`config.mk`:
```
export PLATFORM = ihp-sg13g2
export DESIGN_NAME = alu_sequencer
export DESIGN_NICKNAME = d
export VERILOG_FILES = /design/src/rtl/alu_sequencer.sv
export SDC_FILE = /design/constraint.sdc
export NUM_CORES = 1
export LEC_CHECK = 0
export ABC_AREA = 1
export BUFFER_PORTS_ARGS = -buffer_cell sg13g2_buf_4
export CAP_MARGIN = 20
export CORE_UTILIZATION = 40
export DETAILED_ROUTE_END_ITERATION = 8
export GPL_ROUTABILITY_DRIVEN = 0
export PLACE_DENSITY_LB_ADDON = 0.2
export SKIP_CTS_REPAIR_TIMING = 1
export SYNTH_ARGS = -nofsm -noshare
export SYNTH_HDL_FRONTEND = slang
export SYNTH_SLANG_ARGS = --single-unit
export TNS_END_PERCENT = 30
```
`constraint.sdc`:
```
create_clock -name clock -period 7.2 [get_ports clock]
set_input_delay 0.72 -clock clock [delete_from_list [all_inputs] [get_ports clock]]
set_output_delay 0.72 -clock clock [all_outputs]
set_load 0.03 [all_outputs]
```
`src/rtl/alu_sequencer.sv`:
```
// EX-stage sequencer around the ALU: single-cycle logic/arithmetic ops,
// multi-cycle shift-add MUL and restoring DIV with pipeline stall.
module alu_sequencer #(
   parameter int WIDTH = 32,
   parameter int ITER  = 32
) (
   input  logic             clock,
   input  logic             reset,
   input  logic             flush,
   input  logic             issue_valid,
   output logic             issue_ready,
   input  logic [4:0]       alu_control,
   input  logic [WIDTH-1:0] data_a,
   input  logic [WIDTH-1:0] data_b,
   output logic [WIDTH-1:0] result,
   output logic [WIDTH-1:0] remainder,
   output logic             result_valid,
   output logic             overflow,
   output logic             div_by_zero,
   output logic             illegal_op,
   output logic [3:0]       flag,
   output logic             stall
);

   localparam int CW = (ITER > 1) ? $clog2(ITER) : 1;
   localparam logic [CW-1:0] LAST = CW'(ITER - 1);

   localparam logic [4:0] OP_ADD = 5'd0, OP_ADDI = 5'd1, OP_SUB = 5'd2, OP_SUBI = 5'd3,
                          OP_MUL = 5'd4, OP_DIV  = 5'd5, OP_AND = 5'd6, OP_ANDI = 5'd7,
                          OP_OR  = 5'd8, OP_ORI  = 5'd9, OP_NOT = 5'd10, OP_CMP = 5'd11;

   typedef enum logic [1:0] {IDLE, MUL_RUN, DIV_RUN} state_t;

   state_t            state, state_n;
   logic [CW-1:0]     count;
   logic [WIDTH-1:0]  opnd_a, opnd_b;
   logic [WIDTH-1:0]  acc_hi, acc_lo;
   logic              accept, to_mul, to_div;

   logic [WIDTH-1:0]  s_res, s_rem;
   logic              s_ovf, s_dbz, s_ill;
   logic [3:0]        s_flag;
   logic signed [WIDTH-1:0] sa, sb;

   logic [WIDTH:0]    mul_sum, div_shift, div_diff;
   logic [WIDTH-1:0]  mul_hi_n, mul_lo_n, div_rem_n, div_quo_n;

   assign issue_ready = (state == IDLE) && !flush;
   assign stall       = (state != IDLE);
   assign accept      = issue_valid && issue_ready;
   assign to_mul      = (alu_control == OP_MUL);
   assign to_div      = (alu_control == OP_DIV) && (data_b != '0);

   // Single-cycle results, computed straight from the issue inputs.
   always_comb begin
      s_res  = '0;
      s_rem  = '0;
      s_ovf  = 1'b0;
      s_dbz  = 1'b0;
      s_ill  = 1'b0;
      s_flag = '0;
      sa     = data_a;
      sb     = data_b;
      case (alu_control)
         OP_ADD, OP_ADDI: {s_ovf, s_res} = {1'b0, data_a} + {1'b0, data_b};
         OP_SUB, OP_SUBI: {s_ovf, s_res} = {1'b0, data_a} - {1'b0, data_b};
         OP_MUL:          s_res = '0;
         OP_DIV: begin
            s_res = '1;
            s_rem = data_a;
            s_dbz = 1'b1;
         end
         OP_AND, OP_ANDI: s_res = data_a & data_b;
         OP_OR, OP_ORI:   s_res = data_a | data_b;
         OP_NOT:          s_res = ~data_a;
         OP_CMP: begin
            s_flag = {data_a == data_b, data_a < data_b, sa < sb, 1'b0};
            s_res  = {{(WIDTH-4){1'b0}}, s_flag};
         end
         default:         s_ill = 1'b1;
      endcase
   end

   // One iteration of each sequence: {acc_hi,acc_lo} is the product for MUL,
   // and {partial remainder, shifting dividend/quotient} for DIV.
   always_comb begin
      mul_sum   = {1'b0, acc_hi} + (acc_lo[0] ? {1'b0, opnd_a} : '0);
      mul_hi_n  = mul_sum[WIDTH:1];
      mul_lo_n  = {mul_sum[0], acc_lo[WIDTH-1:1]};
      div_shift = {acc_hi, acc_lo[WIDTH-1]};
      div_diff  = div_shift - {1'b0, opnd_b};
      if (div_diff[WIDTH]) begin
         div_rem_n = div_shift[WIDTH-1:0];
         div_quo_n = {acc_lo[WIDTH-2:0], 1'b0};
      end else begin
         div_rem_n = div_diff[WIDTH-1:0];
         div_quo_n = {acc_lo[WIDTH-2:0], 1'b1};
      end
   end

   always_comb begin
      state_n = state;
      case (state)
         IDLE: begin
            if (accept && to_mul)      state_n = MUL_RUN;
            else if (accept && to_div) state_n = DIV_RUN;
         end
         MUL_RUN, DIV_RUN: begin
            if (flush || count == LAST) state_n = IDLE;
         end
         default: state_n = IDLE;
      endcase
   end

   always_ff @(posedge clock) begin
      if (reset) state <= IDLE;
      else       state <= state_n;
   end

   always_ff @(posedge clock) begin
      if (reset) begin
         count        <= '0;
         result       <= '0;
         remainder    <= '0;
         flag         <= '0;
         result_valid <= 1'b0;
         overflow     <= 1'b0;
         div_by_zero  <= 1'b0;
         illegal_op   <= 1'b0;
      end else begin
         result_valid <= 1'b0;
         case (state)
            IDLE: begin
               if (accept) begin
                  count  <= '0;
                  opnd_a <= data_a;
                  opnd_b <= data_b;
                  acc_hi <= '0;
                  acc_lo <= to_mul ? data_b : data_a;
                  if (!to_mul && !to_div) begin
                     result       <= s_res;
                     remainder    <= s_rem;
                     overflow     <= s_ovf;
                     div_by_zero  <= s_dbz;
                     illegal_op   <= s_ill;
                     flag         <= s_flag;
                     result_valid <= 1'b1;
                  end
               end
            end
            MUL_RUN, DIV_RUN: begin
               if (!flush) begin
                  count  <= count + 1'b1;
                  acc_hi <= (state == MUL_RUN) ? mul_hi_n : div_rem_n;
                  acc_lo <= (state == MUL_RUN) ? mul_lo_n : div_quo_n;
                  if (count == LAST) begin
                     result       <= (state == MUL_RUN) ? mul_lo_n : div_quo_n;
                     remainder    <= (state == MUL_RUN) ? '0 : div_rem_n;
                     overflow     <= (state == MUL_RUN) ? |mul_hi_n : 1'b0;
                     div_by_zero  <= 1'b0;
                     illegal_op   <= 1'b0;
                     flag         <= '0;
                     result_valid <= 1'b1;
                  end
               end
            end
            default: ;
         endcase
      end
   end

endmodule

```
==> flow_summary.ini, run 1 <==
[floorplan]
die_x_um = 318.7
core_area_sq_um = 79220
taps = 0
rows = 74
die_y_um = 318.7
initial_core_util = 0.4063
num_io_pins = 147
fp.dieArea_sq_um = 101600

[place]
port_buffers = 145
preCtsSetupSlack_ns = 3.295
dpl.cell_count = 2956
detailed_place_hpwl_mm = 71.50

[clocking]
cts_tree = built
cts-root-buf = buf_16
cts_max_level = 2
clk_pin_slew_ns = 0.03
clkSinkCount = 206
clk_latency_ns = 0.27
clockBufferDepth = 3
numCtsBuffers = 31

[sta]
finalSetupTns_ns = 0
tightest_slew_ns = 0.4918
rsz0062_at_grt = no
fin_crit_ns = 3.958
relSlewSlack = 0.8039
finalHoldViolations = 0
fin_ws_ns = 3.243
drv_fanout = 0
slew_viol_final = 0
fin_crit_sh = 0.5497
clock_skew_ns = 0.01341
max_freq_mhz = 252.7
setup_violations = 0

[detailed_routing]
drc_errors = 0
detail_route.iter0.violations = 1254
via_per_inst = 5.988
dr.pass1.iters = 5
ant_nets = 0
wl_per_cell_um = 28.34
routed_wl_mm = 84.72
num_vias = 17910

[pwr]
p_int_mw = 2.515
worst_ir_drop_vdd_mv = 2.163
p_seq_frac = 0.525
p_sw_mw = 0.7550
power.leakage_nw = 2861
clock_power_share = 0.318
switching_share = 0.2307
total_power_mw = 3.273
comb_power_share = 0.157
cellPowerDensity_nw_per_um2 = 91.23

[worst_setup_path]
cp_slowest_cell = buf_1
r2r_slack_ns = 3.24
crit_path_start = acc_hi[0]$_SDFFCE_PN0P_
crit_path_end = acc_hi[18]$_SDFFCE_PN0P_
crit_path_end_kind = flop
worstSetupPathType = reg -> reg
cp_max_fo = 8
r2r-start = acc_hi[0]$_SDFFCE_PN0P_
max_stage_delay_ns = 0.28
crit_top_cell = nand2_2
r2r-end = acc_hi[18]$_SDFFCE_PN0P_
crit_arrival_ns = 4.10
cp.required_ns = 7.34
cp-start-kind = flop
r2r_cells = 42

[logic_synthesis]
yosys_warnings = 1
synth.area.top_cells = dfrbpq_1 (31%), nand2_1 (10%), o21ai_1 (8.3%)
ys_seq_area_frac = 0.3136
synth_mux_area_frac = 0.001127
syn_area_sq_um = 32190
yosys_register_bits = 206
yosys-top-cells-count = nand2_1 (465), o21ai_1 (295), nor2_1 (266), inv_1 (265), a21oi_1 (210)
yosysTopAreaCell = dfrbpq_1
ys.flop_type = dfrbpq_1
synth_comb_area_leader = simple AND/OR/NAND/NOR gates
synth_top_area_share = 0.3136
avgSynthCellArea_sq_um = 12.13
syn_inst = 2653
synth_compound_gate_area_share = 0.2079
yosys.area_share.simple = 0.3191
netlist-cell-type-count = 38
synth-xor-area-share = 0.02616
yosysMostFrequentCell = nand2_1

[layout]
drive_gt1_frac = 0.1438
antenna_cells = 0
fin_nets = 3062
fillers = 5055
layout.cells.non_filler = 2990
layout-area-overhead-vs-synth_pct = 11.46

[global_route]
grt_remaining_overflow = 0
gr-usage-all-layers = 0.1074
first_global_vias = 17490
grt_max_degree = 9
antenna_found_initial = 0
grt_pass1_wl_mm = 125.7

[hold_path]
hp-class = reg -> reg

[status]
outcome = complete, no violations

[run]
max_cap_violations = 0
==> area by class of cell <==
class                           count  area (sq um)  area share
Multi-Input combinational cell   1949         17840      0.4974
Inverter                          301          1755     0.04890
Tie cell                          207          1502     0.04188
Sequential cell                   206         10090      0.2813
Clock inverter                      1         7.258   0.0002023
Timing Repair Buffer              293          3179     0.08861
Clock buffer                       33          1497     0.04172
==> metrics by stage <==
step	area (sq um)	hold WS [ns]	utilization
finish	35880	0.2873	0.4529
global route	35880	0.2947	0.4529
CTS	35880	0.2869	0.4529
detailed placement	34370	0.2794	0.4339
global placement	34370	0.2777	0.4339
floorplan	33680	0.2646	-
==> cells in the final DEF, fill, tap and decap left out, types with 29 or more instances in the layout <==
| cell type | instances |
|---|---|
| nand2_1 | 465 |
| o21ai_1 | 295 |
| nor2_1 | 266 |
| inv_1 | 265 |
| a21oi_1 | 210 |
| dfrbpq_1 | 206 |
| tiehi | 206 |
| buf_1 | 148 |
| buf_4 | 145 |
| nand2_2 | 118 |
| nand3_1 | 117 |
| a22oi_1 | 74 |
| nand2b_1 | 63 |
| nor3_1 | 39 |
| xnor2_1 | 39 |
| a21oi_2 | 39 |
| nor2_2 | 35 |
| buf_16 | 33 |
| a221oi_1 | 31 |
| nor2b_1 | 30 |
| inv_2 | 29 |
==> worst max-delay path, delay by kind of cell (launching register included) <==
| kind | cells | cell delay, ns |
|---|---|---|
| flops | 1 | 0.24 |
| buf+inv | 5 | 0.85 |
| compound gates | 1 | 0.10 |
| simple gates | 36 | 2.65 |
==> metal layers <==
layer | vias up | wire, um | GRT usage
Metal3 | 615 | 38690 | 0.1771
Metal2 | 8015 | 41240 | 0.2555
Metal4 | 13 | 4664 | 0.004320
Metal5 | - | 127 | 0
Metal1 | 9262 | - | -
==> worst min-delay path by stage <==
stage	startpoint	endpoint	slack [ns]	cells after the start
2_1_floorplan	count[1]$_SDFFE_PP0P_	count[1]$_SDFFE_PP0P_	0.26	2
3_3_place_gp	count[1]$_SDFFE_PP0P_	count[1]$_SDFFE_PP0P_	0.28	2
3_5_place_dp	count[1]$_SDFFE_PP0P_	count[1]$_SDFFE_PP0P_	0.28	2
4_1_cts	count[1]$_SDFFE_PP0P_	count[1]$_SDFFE_PP0P_	0.29	2
5_1_grt	opnd_a[4]$_DFFE_PP_	opnd_a[4]$_DFFE_PP_	0.29	2
6_report	opnd_a[22]$_DFFE_PP_	opnd_a[22]$_DFFE_PP_	0.29	2
==> sequential cells by signal, indices dropped and copies added (netlist names) <==
| signal | flops |
|---|---|
| remainder | 32 |
| result_valid | 1 |
| result | 32 |
| flag | 3 |
| div_by_zero | 1 |
| state | 2 |
| illegal_op | 1 |
| acc_hi | 32 |
| count | 5 |
| overflow | 1 |
| acc_lo | 32 |
| opnd_b | 32 |
| opnd_a | 32 |
==> cells by family after synthesis <==
family                    count (synthesis)
and+or+nand+nor                        1217
other                                     2
AOI/OAI and AO/OA                       672
xor gates and xnor gates                 58
DFF                                     206
muxes                                     2
buffers and inverters                   496
==> power groups by stage <==
stage	combinational, mW	sequential, mW	clock (mW)
after detailed placement	0.506	1.73	0
after CTS	0.508	1.72	1.05
final	0.515	1.72	1.04
after global routing	0.570	1.73	1.09
after global placement	0.498	1.73	0
after floorplan	0.381	1.72	0
Power figures use the tool's default switching activity.
==> run 2, diff against run 1 <==
==> constraint.sdc (replaced) <==
create_clock -name clock -period 4.15 [get_ports clock]
set_input_delay 0.415 -clock clock [delete_from_list [all_inputs] [get_ports clock]]
set_output_delay 0.415 -clock clock [all_outputs]
set_load 0.03 [all_outputs]
==> run 2 against run 1 <==
Design area about the same; total power rose by 74%; critical path depth down 9.
==> flow_summary.ini, run 2 (synthesis results as in run 1) <==
[clocking]
clkSinkCount = 206
clk_latency_ns = 0.27
numCtsBuffers = 31
cts_tree = built
cts_max_level = 2
clk_pin_slew_ns = 0.03
clockBufferDepth = 3
cts-root-buf = buf_16

[sta]
drv_fanout = 0
fin_crit_ns = 3.758
slew_viol_final = 0
fin_ws_ns = 0.3921
finalSetupTns_ns = 0
clock_skew_ns = 0.01028
finalHoldViolations = 0
max_freq_mhz = 266.1
fin_crit_sh = 0.9055
relSlewSlack = 0.7368
rsz0062_at_grt = no
tightest_slew_ns = 0.6600
setup_violations = 0

[floorplan]
core_area_sq_um = 79220
num_io_pins = 147
initial_core_util = 0.4063
rows = 74
die_x_um = 318.7
fp.dieArea_sq_um = 101600
taps = 0
die_y_um = 318.7

[detailed_routing]
via_per_inst = 6.039
num_vias = 18080
routed_wl_mm = 85.90
drc_errors = 0
detail_route.iter0.violations = 1220
ant_nets = 0
wl_per_cell_um = 28.70
dr.pass1.iters = 5

[worst_setup_path]
cp_max_fo = 8
r2r-start = acc_lo[0]$_DFFE_PP_
crit_arrival_ns = 3.90
crit_path_end_kind = flop
cp.required_ns = 4.30
worstSetupPathType = reg -> reg
crit_top_cell = nand3_1
cp-start-kind = flop
r2r_cells = 33
max_stage_delay_ns = 0.29
cp_slowest_cell = buf_1
r2r_slack_ns = 0.39
r2r-end = overflow$_SDFFE_PP0P_

[run]
max_cap_violations = 0

[layout]
drive_gt1_frac = 0.1440
final_common_cell = nand2_1
final_cell_mix = nand2_1 (465), o21ai_1 (295), nor2_1 (266), inv_1 (265), a21oi_1 (210)
fin_nets = 3065
antenna_cells = 0
layout-area-overhead-vs-synth_pct = 11.53

[global_route]
antenna_found_initial = 0
grt_remaining_overflow = 0
grt_pass1_wl_mm = 127.6
first_global_vias = 17730
grt_max_degree = 9
gr-usage-all-layers = 0.1088

[pwr]
worst_ir_drop_vdd_mv = 4.881
power.leakage_nw = 2852
cellPowerDensity_nw_per_um2 = 158.4
total_power_mw = 5.685

[hold_path]
min_path_cells = 2
hold_path_startpoint = count[1]$_SDFFE_PP0P_
hp-class = reg -> reg
whs_endpoint = count[1]$_SDFFE_PP0P_

[place]
preCtsSetupSlack_ns = 0.4210
detailed_place_hpwl_mm = 72.38
port_buffers = 145

[status]
outcome = complete, no violations
run 2: cell types whose count changed in the layout (fill, tap and decap cells not counted):
cell   change
buf_1      +2
buf_2      +1
run 2: cell type report:
type	count	area, sq um
fillers	5066	43320
multi-input cells	1949	17840
flip-flops and latches	206	10090
repair buffers	296	3202
inverters	301	1755
tie cells	207	1502
clock buffers	33	1497
clock inverters	1	7.258
run 2: through the flow:
stage / std cells / cell area, sq um / hold WS, ns / util
floorplan: 2858 / 33680 / 0.2646 / -
finish: 2993 / 35900 / 0.2878 / 0.4532
global route: 2993 / 35900 / 0.2749 / 0.4532
global placement: 2959 / 34400 / 0.2778 / 0.4342
CTS: 2993 / 35900 / 0.2708 / 0.4532
detailed placement: 2959 / 34400 / 0.2831 / 0.4342
run 2: worst max path at each step:
stage                                           to               startpoint  depth (start not counted)  slack, ns
final                        overflow$_SDFFE_PP0P_      acc_lo[0]$_DFFE_PP_                         33       0.39
after global routing         overflow$_SDFFE_PP0P_      acc_lo[0]$_DFFE_PP_                         33       0.04
after CTS                    overflow$_SDFFE_PP0P_      acc_lo[0]$_DFFE_PP_                         33       0.41
after detailed placement     overflow$_SDFFE_PP0P_      acc_lo[0]$_DFFE_PP_                         33       0.42
after global placement       overflow$_SDFFE_PP0P_      acc_lo[0]$_DFFE_PP_                         33       0.50
after floorplan           acc_hi[15]$_SDFFCE_PN0P_  acc_hi[0]$_SDFFCE_PN0P_                         42       1.30
run 2: worst max-delay path: cells and delay by family (launching register included):
family | cells | cell delay, ns
buffers and inverters | 3 | 0.42
and+or+nand+nor | 28 | 2.77
DFF | 1 | 0.24
xor gates and xnor gates | 1 | 0.10
AOI/OAI and AO/OA | 1 | 0.11
run 2: routing by layer:
metal	GRT usage	wire length [um]	vias to the layer above
Metal5	0	59	-
Metal4	0.004152	4463	8
Metal3	0.1814	39370	616
Metal2	0.2569	42010	8177
Metal1	-	-	9275
run 2: power by group:
group	internal [mW]	total [mW]	switching, mW
Combinational	0.308	0.894	0.586
Sequential	2.90	2.99	0.0909
Clock	1.16	1.80	0.642
==> run 3, diff against run 2 <==
==> constraint.sdc (replaced) <==
create_clock -name clock -period 4.5 [get_ports clock]
set_input_delay 0.45 -clock clock [delete_from_list [all_inputs] [get_ports clock]]
set_output_delay 0.45 -clock clock [all_outputs]
set_load 0.03 [all_outputs]
==> run 3 against run 2 <==
Register-to-register slack improved by 0.34 ns; fmax decreased by 0.38%; global-route usage about the same; sequential share of layout area about the same; via count increased by 0.37%; clock power decreased by 8%; cell count about the same; flip-flop and latch count unchanged; count of clock-buffer cells in the layout unchanged; non-clock buffer count decreased by 2; largest cell class unchanged.
==> flow_summary.ini, run 3 (synthesis results as in run 1) <==
[run]
max_cap_violations = 0

[sta]
slew_viol_final = 0
rsz0062_at_grt = no
drv_fanout = 0
finalSetupTns_ns = 0
tightest_slew_ns = 0.5250
clock_skew_ns = 0.01128
fin_crit_sh = 0.8383
hold_slack_ns = 0.2860
finalHoldViolations = 0
relSlewSlack = 0.7906
setup_violations = 0
max_freq_mhz = 265.1
fin_crit_ns = 3.772

[pwr]
p_seq_frac = 0.525
cellPowerDensity_nw_per_um2 = 146.2
p_int_mw = 4.025
worst_ir_drop_vdd_mv = 4.790
power.leakage_nw = 2852
total_power_mw = 5.245
clock_power_share = 0.317
comb_power_share = 0.157
switching_share = 0.2321
p_sw_mw = 1.217

[detailed_routing]
drc_errors = 0
metal4_length_mm = 4.052
wl_metal3_mm = 39.74
num_vias = 18140
via_per_inst = 6.066
dr.pass1.iters = 5
wl_per_cell_um = 28.68
ant_nets = 0
detail_route.iter0.violations = 1070
routed_wl_mm = 85.78
metal2Wirelength_mm = 41.89

[worst_setup_path]
r2r_slack_ns = 0.73
r2r_cells = 41
cp_slowest_cell = buf_1
crit_top_cell = nand2_2
max_stage_delay_ns = 0.29
crit_arrival_ns = 3.92
worstSetupPathType = reg -> reg
r2r-start = acc_hi[0]$_SDFFCE_PN0P_
cp.required_ns = 4.65
crit_path_end_kind = flop
cp-start-kind = flop
r2r-end = acc_hi[17]$_SDFFCE_PN0P_
cp_max_fo = 8

[clocking]
cts_tree = built
cts_max_level = 2
clk_pin_slew_ns = 0.03
cts-root-buf = buf_16
clk_latency_ns = 0.27
clockBufferDepth = 3
clkSinkCount = 206
numCtsBuffers = 31

[hold_path]
hold_path_startpoint = opnd_a[8]$_DFFE_PP_
hp-class = reg -> reg
whs_endpoint = opnd_a[8]$_DFFE_PP_
min_path_cells = 2

[place]
detailed_place_hpwl_mm = 72.01
port_buffers = 145

[status]
outcome = complete, no violations

[global_route]
antenna_found_initial = 0
grt_max_degree = 9
first_global_vias = 17680
gr-usage-all-layers = 0.1084
grt_remaining_overflow = 0
grt_pass1_wl_mm = 126.8

[layout]
final_cell_mix = nand2_1 (465), o21ai_1 (295), nor2_1 (266), inv_1 (265), a21oi_1 (210)
layout-area-overhead-vs-synth_pct = 11.49
fin_nets = 3063
final_common_cell = nand2_1
antenna_cells = 0
drive_gt1_frac = 0.1441

[floorplan]
num_io_pins = 147
die_x_um = 318.7
die_y_um = 318.7
initial_core_util = 0.4063
core_area_sq_um = 79220
taps = 0
fp.dieArea_sq_um = 101600
rows = 74
run 3: changes by cell type in the layout (fill, tap and decap cells not counted), sizes merged:
cell | previous run | this run
buf | 329 | 327
run 3: power by group through the flow:
stage / combinational (mW) / sequential (mW) / clock, mW
2_1_floorplan: 0.609 / 2.76 / 0
3_3_place_gp: 0.796 / 2.77 / 0
3_5_place_dp: 0.810 / 2.77 / 0
4_1_cts: 0.814 / 2.76 / 1.68
5_1_grt: 0.914 / 2.77 / 1.75
6_report: 0.826 / 2.75 / 1.66
run 3: layout make-up:
class                           count  area, sq um
Clock buffer                       33         1497
Clock inverter                      1        7.258
Fill cell                        5061        43330
Inverter                          301         1755
Multi-Input combinational cell   1949        17840
Sequential cell                   206        10090
Tie cell                          207         1502
Timing Repair Buffer              294         3188
run 3: per-stage QoR:
stage          utilization  cell area (sq um)  setup slack [ns]  std cells
2_1_floorplan            -              33680             1.632       2858
3_3_place_gp        0.4340              34380            0.8394       2957
3_5_place_dp        0.4340              34380            0.7513       2957
4_1_cts             0.4530              35890            0.7403       2991
5_1_grt             0.4530              35890            0.3444       2991
6_report            0.4530              35890            0.7276       2991
run 3: how the worst max path moves through the flow:
stage                            startpoint                  endpoint  slack (ns)  cells past startpoint
finish              acc_hi[0]$_SDFFCE_PN0P_  acc_hi[17]$_SDFFCE_PN0P_        0.73                     41
global route            acc_lo[0]$_DFFE_PP_     overflow$_SDFFE_PP0P_        0.34                     33
CTS                 acc_hi[0]$_SDFFCE_PN0P_  acc_hi[16]$_SDFFCE_PN0P_        0.74                     41
detailed placement  acc_hi[0]$_SDFFCE_PN0P_  acc_hi[16]$_SDFFCE_PN0P_        0.75                     41
global placement    acc_hi[0]$_SDFFCE_PN0P_  acc_hi[16]$_SDFFCE_PN0P_        0.84                     41
floorplan                         data_a[1]   result[31]$_SDFFE_PP0P_        1.63                     41
run 3: per-layer routing:
| metal | GRT usage | vias up | share of wire |
|---|---|---|---|
| Metal5 | 0 | - | 0.0011 |
| Metal4 | 0.001762 | 11 | 0.047 |
| Metal3 | 0.1820 | 635 | 0.46 |
| Metal2 | 0.2566 | 8248 | 0.49 |
| Metal1 | - | 9249 | - |
run 3: worst max-delay path: cells and delay by family, from the launching register on:
kind	cells	cell delay, ns
simple gates	36	2.69
buf+inv	4	0.64
compound gates	1	0.08
flops	1	0.24
